`src/rtl/ahb_defs.sv`:
```
`default_nettype none
// ============================================================================
//  Module      : ahb_defs (package)
//  Description : Shared AHB-Lite encodings and FSM state type for the
//                single-port word memory slave.
//  Revision    : 1.0 - initial release
// ============================================================================
package ahb_defs;

    // HTRANS transfer type codes
    localparam logic [1:0] HTRANS_IDLE   = 2'b00;
    localparam logic [1:0] HTRANS_BUSY   = 2'b01;
    localparam logic [1:0] HTRANS_NONSEQ = 2'b10;
    localparam logic [1:0] HTRANS_SEQ    = 2'b11;

    // Only 32-bit word transfers are supported
    localparam logic [2:0] HSIZE_WORD    = 3'b010;

    // HRESP codes
    localparam logic       HRESP_OKAY    = 1'b0;
    localparam logic       HRESP_ERROR   = 1'b1;

    // Slave transfer FSM
    typedef enum logic [2:0] {
        ST_IDLE = 3'd0,
        ST_WAIT = 3'd1,
        ST_DATA = 3'd2,
        ST_ERR1 = 3'd3,
        ST_ERR2 = 3'd4
    } state_t;

    // True for HTRANS values that request a real transfer (NONSEQ/SEQ)
    function automatic logic trans_active(input logic [1:0] i_trans);
        logic v;
        case (i_trans)
            HTRANS_NONSEQ, HTRANS_SEQ: v = 1'b1;
            HTRANS_IDLE, HTRANS_BUSY:  v = 1'b0;
            default:                   v = 1'b0;
        endcase
        return v;
    endfunction

endpackage
`default_nettype wire

```
`src/rtl/ahb_slave_mem_array.sv`:
```
`default_nettype none
// ============================================================================
//  Module      : ahb_slave_mem_array
//  Description : DEPTH x 32-bit storage, one synchronous write port and one
//                asynchronous read port. Not reset: contents survive HRESETN.
//  Revision    : 1.0 - initial release
// ============================================================================
module ahb_slave_mem_array #(
    parameter int DEPTH = 64,
    parameter int AW    = $clog2(DEPTH)
) (
    input  logic          i_clk,
    input  logic          i_we,
    input  logic [AW-1:0] i_waddr,
    input  logic [31:0]   i_wdata,
    input  logic [AW-1:0] i_raddr,
    output logic [31:0]   o_rdata
);

    logic [31:0] r_mem [DEPTH];

    // Write port: commit on the rising edge when enabled
    always_ff @(posedge i_clk) begin
        if (i_we) begin
            r_mem[i_waddr] <= i_wdata;
        end
    end

    // Read port is combinational so a DATA-phase read sees the latest write
    assign o_rdata = r_mem[i_raddr];

endmodule
`default_nettype wire

```
`src/rtl/ahb_slave_mem.sv`:
```
`default_nettype none
// ============================================================================
//  Module      : ahb_slave_mem
//  Description : AHB-Lite slave backed by a DEPTH-word memory. Inserts
//                WAIT_STATES wait cycles per OKAY transfer, answers illegal
//                size/alignment/range with a two-cycle ERROR response, and
//                pipelines a new address phase out of DATA or ERR2.
//  Revision    : 1.0 - initial release
// ============================================================================
module ahb_slave_mem
    import ahb_defs::*;
#(
    parameter int          DEPTH       = 64,
    parameter int          WAIT_STATES = 1,
    parameter logic [31:0] BASE_ADDR   = 32'h0000_0000
) (
    input  logic        i_hclk,
    input  logic        i_hresetn,
    input  logic        i_hsel,
    input  logic [31:0] i_haddr,
    input  logic [1:0]  i_htrans,
    input  logic        i_hwrite,
    input  logic [2:0]  i_hsize,
    input  logic [2:0]  i_hburst,
    input  logic [31:0] i_hwdata,
    input  logic        i_hready,
    output logic        o_hreadyout,
    output logic        o_hresp,
    output logic [31:0] o_hrdata
);

    localparam int          c_AW       = $clog2(DEPTH);
    localparam logic [31:0] c_WIN_MASK = ~((32'(DEPTH) * 32'd4) - 32'd1);
    localparam logic [3:0]  c_WS       = 4'(WAIT_STATES);

    state_t            r_state;
    logic [3:0]        r_count;
    logic [c_AW-1:0]   r_index;
    logic              r_write;
    logic              r_hreadyout;
    logic              r_hresp;

    logic              w_accept;
    logic              w_legal;
    logic [c_AW-1:0]   w_index;
    logic              w_we;
    logic              w_is_read;
    logic [31:0]       w_rdata;
    logic              w_unused_ok;

    // Bursts are treated beat by beat, so HBURST carries no information here
    assign w_unused_ok = ^i_hburst;

    // Address phase qualification and legality of the presented transfer
    assign w_accept  = i_hsel & i_hready & trans_active(i_htrans);
    assign w_legal   = (i_hsize == HSIZE_WORD) &&
                       (i_haddr[1:0] == 2'b00) &&
                       ((i_haddr & c_WIN_MASK) == BASE_ADDR);
    assign w_index   = i_haddr[c_AW+1:2];

    // Data phase controls: write commits on the edge closing DATA
    assign w_we      = (r_state == ST_DATA) &&  r_write;
    assign w_is_read = (r_state == ST_DATA) && !r_write;

    assign o_hreadyout = r_hreadyout;
    assign o_hresp     = r_hresp;
    assign o_hrdata    = w_is_read ? w_rdata : 32'd0;

    // Transfer FSM with registered HREADYOUT/HRESP
    always_ff @(posedge i_hclk or negedge i_hresetn) begin
        if (!i_hresetn) begin
            r_state     <= ST_IDLE;
            r_count     <= 4'd0;
            r_index     <= '0;
            r_write     <= 1'b0;
            r_hreadyout <= 1'b1;
            r_hresp     <= HRESP_OKAY;
        end else begin
            case (r_state)
                ST_WAIT: begin
                    // Count reaches one on the last low cycle
                    if (r_count <= 4'd1) begin
                        r_state     <= ST_DATA;
                        r_count     <= 4'd0;
                        r_hreadyout <= 1'b1;
                        r_hresp     <= HRESP_OKAY;
                    end else begin
                        r_count     <= r_count - 4'd1;
                    end
                end
                ST_ERR1: begin
                    r_state     <= ST_ERR2;
                    r_hreadyout <= 1'b1;
                    r_hresp     <= HRESP_ERROR;
                end
                default: begin
                    // IDLE, DATA and ERR2 all close with HREADYOUT high and
                    // may take the next address phase without a bubble
                    if (w_accept) begin
                        r_index <= w_index;
                        r_write <= i_hwrite;
                        if (!w_legal) begin
                            r_state     <= ST_ERR1;
                            r_hreadyout <= 1'b0;
                            r_hresp     <= HRESP_ERROR;
                        end else if (c_WS != 4'd0) begin
                            r_state     <= ST_WAIT;
                            r_count     <= c_WS;
                            r_hreadyout <= 1'b0;
                            r_hresp     <= HRESP_OKAY;
                        end else begin
                            r_state     <= ST_DATA;
                            r_hreadyout <= 1'b1;
                            r_hresp     <= HRESP_OKAY;
                        end
                    end else begin
                        r_state     <= ST_IDLE;
                        r_hreadyout <= 1'b1;
                        r_hresp     <= HRESP_OKAY;
                    end
                end
            endcase
        end
    end

    ahb_slave_mem_array #(
        .DEPTH (DEPTH),
        .AW    (c_AW)
    ) u_array (
        .i_clk   (i_hclk),
        .i_we    (w_we),
        .i_waddr (r_index),
        .i_wdata (i_hwdata),
        .i_raddr (r_index),
        .o_rdata (w_rdata)
    );

endmodule
`default_nettype wire

```
`config.mk`:
```
export PLATFORM = asap7
export DESIGN_NAME = ahb_slave_mem
export DESIGN_NICKNAME = d
export VERILOG_FILES = /design/src/rtl/ahb_defs.sv /design/src/rtl/ahb_slave_mem_array.sv /design/src/rtl/ahb_slave_mem.sv
export SDC_FILE = /design/constraint.sdc
export NUM_CORES = 2
export LEC_CHECK = 0
export ABC_CLOCK_PERIOD_IN_PS = 420
export BUFFER_PORTS_ARGS = -buffer_cell BUFx2_ASAP7_75t_R
export CAP_MARGIN = 20
export CORE_MARGIN = 1
export CORE_UTILIZATION = 50
export CORNER = TC
export DETAILED_ROUTE_END_ITERATION = 6
export PLACE_DENSITY = 0.76
export SLEW_MARGIN = 15
export SYNTH_ARGS = -nofsm -noshare
export SYNTH_HDL_FRONTEND = slang
export SYNTH_SLANG_ARGS = --single-unit
```
`constraint.sdc`:
```
# times in ps, capacitances in fF
create_clock -name i_hclk -period 420 [get_ports i_hclk]
set_clock_uncertainty 15 [all_clocks]
set_input_delay 21 -clock i_hclk [delete_from_list [all_inputs] [get_ports i_hclk]]
set_output_delay 21 -clock i_hclk [all_outputs]
set_load 2 [all_outputs]
```
==> results.sh <==
export IMPL_die_y_um=55.1
export IMPL_worst_slew_pin_slew_ps=214
export IMPL_syn_area_mm2=0.00141
export IMPL_nFillCells=12800
export IMPL_synthFlopType="DFFHQNx1"
export IMPL_wl_m3_um=17300
export IMPL_h_tree_depth=3
export IMPL_yosys_warnings=1
export IMPL_timing_max_cap_violations=0
export IMPL_drive_above_1_share_pct=30.0
export IMPL_slew_violations=0
export IMPL_syn_area_per_cell_um2=0.125
export IMPL_hold_ws_ps=15.9
export IMPL_power_density_mw_per_mm2=13000
export IMPL_portBuffers=106
export IMPL_m4_length_um=5630
export IMPL_worstPathArrival_ps=522
export IMPL_grt_pass1_vias=89800
export IMPL_vias=103000
export IMPL_grt_max_degree=83
export IMPL_antenna_left=0
export IMPL_drc=0
export IMPL_clk_pin_slew_ps=22
export IMPL_drtPass1Iterations=6
export IMPL_clk_latency_ps=109
export IMPL_grt_setup_unrepaired="yes"
export IMPL_crit_required_ps=384
export IMPL_cts_root_buf="BUFx16f"
export IMPL_finalSetupTns_ps=-4134
export IMPL_fin_crit_ps=558
export IMPL_startpoint_type="flop"
export IMPL_coreArea_mm2=0.00281
export IMPL_grt_pass1_wl_um=52200
export IMPL_antenna_diode_count=0
export IMPL_syn_inst=11200
export IMPL_synth_ff_latch_count=2064
export IMPL_holdCritPathClass="in -> reg"
export IMPL_violations="negative setup slack"
export IMPL_cts_num_sinks=2064
export IMPL_wl_m2_um=12400
export IMPL_dieArea_mm2=0.00303
export IMPL_gp_congestion=0.596
export IMPL_numCtsBuffers=104
export IMPL_max_slew_margin_pct=33.1
export IMPL_async_reset_ff_share_pct=0.775
export IMPL_initial_utilization_pct=50.2
export IMPL_die_width_um=55.1
export IMPL_drt_iter0_drc=2747
export IMPL_fmax_mhz=1790
export IMPL_io_pins=111
export IMPL_rows=196
export IMPL_fin_crit_sh_pct=133
export IMPL_nNetsFinal=11400
export IMPL_syn_to_final_growth_pct=8.32
export IMPL_overflow=0
export IMPL_path_class="reg -> out"
export IMPL_ir_drop_mv=6.85
export IMPL_placed_cell_area_mm2=0.00142
export IMPL_crit_fanout=41
export IMPL_final_setup_viol_count=46
export IMPL_finalHoldViolCount=0
export IMPL_synth_cell_types=30
export IMPL_grt_use_total_pct=13.5
export IMPL_p_leak_nw=1640
export IMPL_dp_hpwl_um=22100
export IMPL_run_status="finished, violations left"
export IMPL_ys_seq_area_share_pct=42.8
export IMPL_endpoint_kind="output pin"
export IMPL_clockBufferDepth=3
export IMPL_fin_ws_ps=-138
export IMPL_drt_wl_total_um=36000
export IMPL_final_area_mm2=0.00153
export IMPL_cts_tree="done"
export IMPL_post_drt_wl_per_cell_um=3.01
export IMPL_vias_per_cell=8.62
-- logic make-up (layout without fill, tap and decap cells) --
group	count (synthesis)	count (layout)	share of synthesized area [%]
buffers and inverters	2203	2321	10.3
other	1	16	0.00310
AND/OR/NAND/NOR	2891	2891	18.2
flip-flops	2064	2064	42.8
AO/OA/AOI/OAI	4071	4071	28.8
-- per-layer routing --
layer	vias up	part of all wire (%)	track usage (%)
M7	-	0	0
M6	0	0.031	0
M5	8	1.9	1.86
M4	517	16	3.21
M3	8555	48	27.7
M2	56400	34	33.1
M1	37500	-	-
-- placed cells by master, fill, tap and decap left out, types with 4 or more instances in the layout --
cell type	netlist	layout
AND2x2	17	15
AND3x1	433	431
AO21x1	1986	1986
AO32x1	4	4
BUFx10	0	33
BUFx12f	24	83
BUFx16f	0	12
BUFx2	900	323
BUFx24	0	130
BUFx3	119	284
BUFx4	0	9
BUFx4f	15	48
BUFx6f	100	320
DFFASRHQNx1	16	16
DFFHQNx1	2048	2048
INVx1	1041	1039
INVx3	0	13
INVx5	0	9
INVx8	0	5
NAND2x1	1127	1095
NAND2x2	0	32
NOR2x1	1162	1161
OA211x2	1024	1024
OA21x2	1016	1016
OA31x2	30	30
OAI21x1	6	6
OR3x1	5	4
OR4x1	103	103
OR5x1	36	36
TIEHIx1	1	16
-- synthesized netlist by cell type, types with 5 or more instances --
cell | count | area (µm²)
DFFHQNx1 | 2048 | 597
INVx1 | 1041 | 45.5
NOR2x1 | 1162 | 102
DFFASRHQNx1 | 16 | 6.07
OA211x2 | 1024 | 119
BUFx3 | 119 | 10.4
BUFx2 | 900 | 65.6
BUFx12f | 24 | 6.30
OR3x1 | 5 | 0.437
BUFx4f | 15 | 1.75
BUFx6f | 100 | 14.6
NAND2x1 | 1127 | 98.6
OA31x2 | 30 | 6.56
AND2x2 | 17 | 1.49
OR4x1 | 103 | 10.5
AO21x1 | 1986 | 174
AND3x1 | 433 | 37.9
OA21x2 | 1016 | 104
OAI21x1 | 6 | 0.700
OR5x1 | 36 | 4.20
-- critical path, stage by stage, from the launching register on --
cell,delay (ps)
DFFASRHQNx1,63
BUFx6f,26
BUFx12f,20
BUFx6f,24
BUFx12f,23
BUFx12f,38
NAND2x1,11
OA211x2,36
OA21x2,24
OR5x1,55
OA31x2,29
BUFx2,22
-- path summary, 6_finish.rpt --
check	start	to	slack, ps	cells after the start
setup / recovery	r_index[0]	o_hrdata[12]	-138	11
hold / removal	i_hwdata[6]	u_array.r_mem[23][6]	16	6
setup reg to reg	r_index[2]	u_array.r_mem[63][9]	-12	11
hold reg to reg	u_array.r_mem[10][30]	u_array.r_mem[10][30]	38	1
max in group asynchronous	i_hresetn	o_hreadyout	293	9
min in group asynchronous	i_hresetn	r_count[1]	39	9
-- sequential cells by signal, summed over array words and instances (netlist names) --
register / count
o_hreadyout: 1
r_index: 6
o_hresp: 1
u_array.r_mem: 2048
r_state: 3
r_count: 4
r_write: 1
-- repair_timing --
item                                    4_1_cts  5_1_grt
endpoints found under the hold margin      1781       17
gates cloned                                 15       27
setup buffers                                25       20
hold buffers                                227        2
pin swaps                                    55       71
resized for setup                           154      215
endpoints found under the setup margin      236      507
-- power by group --
group / internal (W) / switching [W]
Clock: 0.00314 / 0.00212
Sequential: 0.00759 / 0.000562
Combinational: 0.00333 / 0.00309
-- final cells by class --
| cell class | instances | area [µm²] | share of cell area, % |
|---|---|---|---|
| repair buffers | 1082 | 133 | 8.73 |
| tie cells | 16 | 0.700 | 0.0459 |
| multi-input cells | 6962 | 664 | 43.5 |
| clock buffers | 164 | 58.3 | 3.82 |
| inverters | 1042 | 45.8 | 3.00 |
| flip-flops and latches | 2064 | 603 | 39.5 |
| clock inverters | 32 | 3.97 | 0.260 |
| repair inverters | 1 | 0.117 | 0.00764 |
| well taps | 590 | 17.2 | 1.13 |
-- stage by stage --
stage                     instances  setup slack [ps]  power (W)  utilization (%)
after global placement        11400             -35.1     0.0142             50.6
after floorplan               11200              68.4     0.0135                -
after CTS                     11900              -147     0.0196             53.8
final                         12000              -138     0.0198             54.4
after global routing          12000              -149     0.0202             54.4
after detailed placement      11400             -42.0     0.0142             50.6
Note: power is estimated with default switching activity, not from simulation.
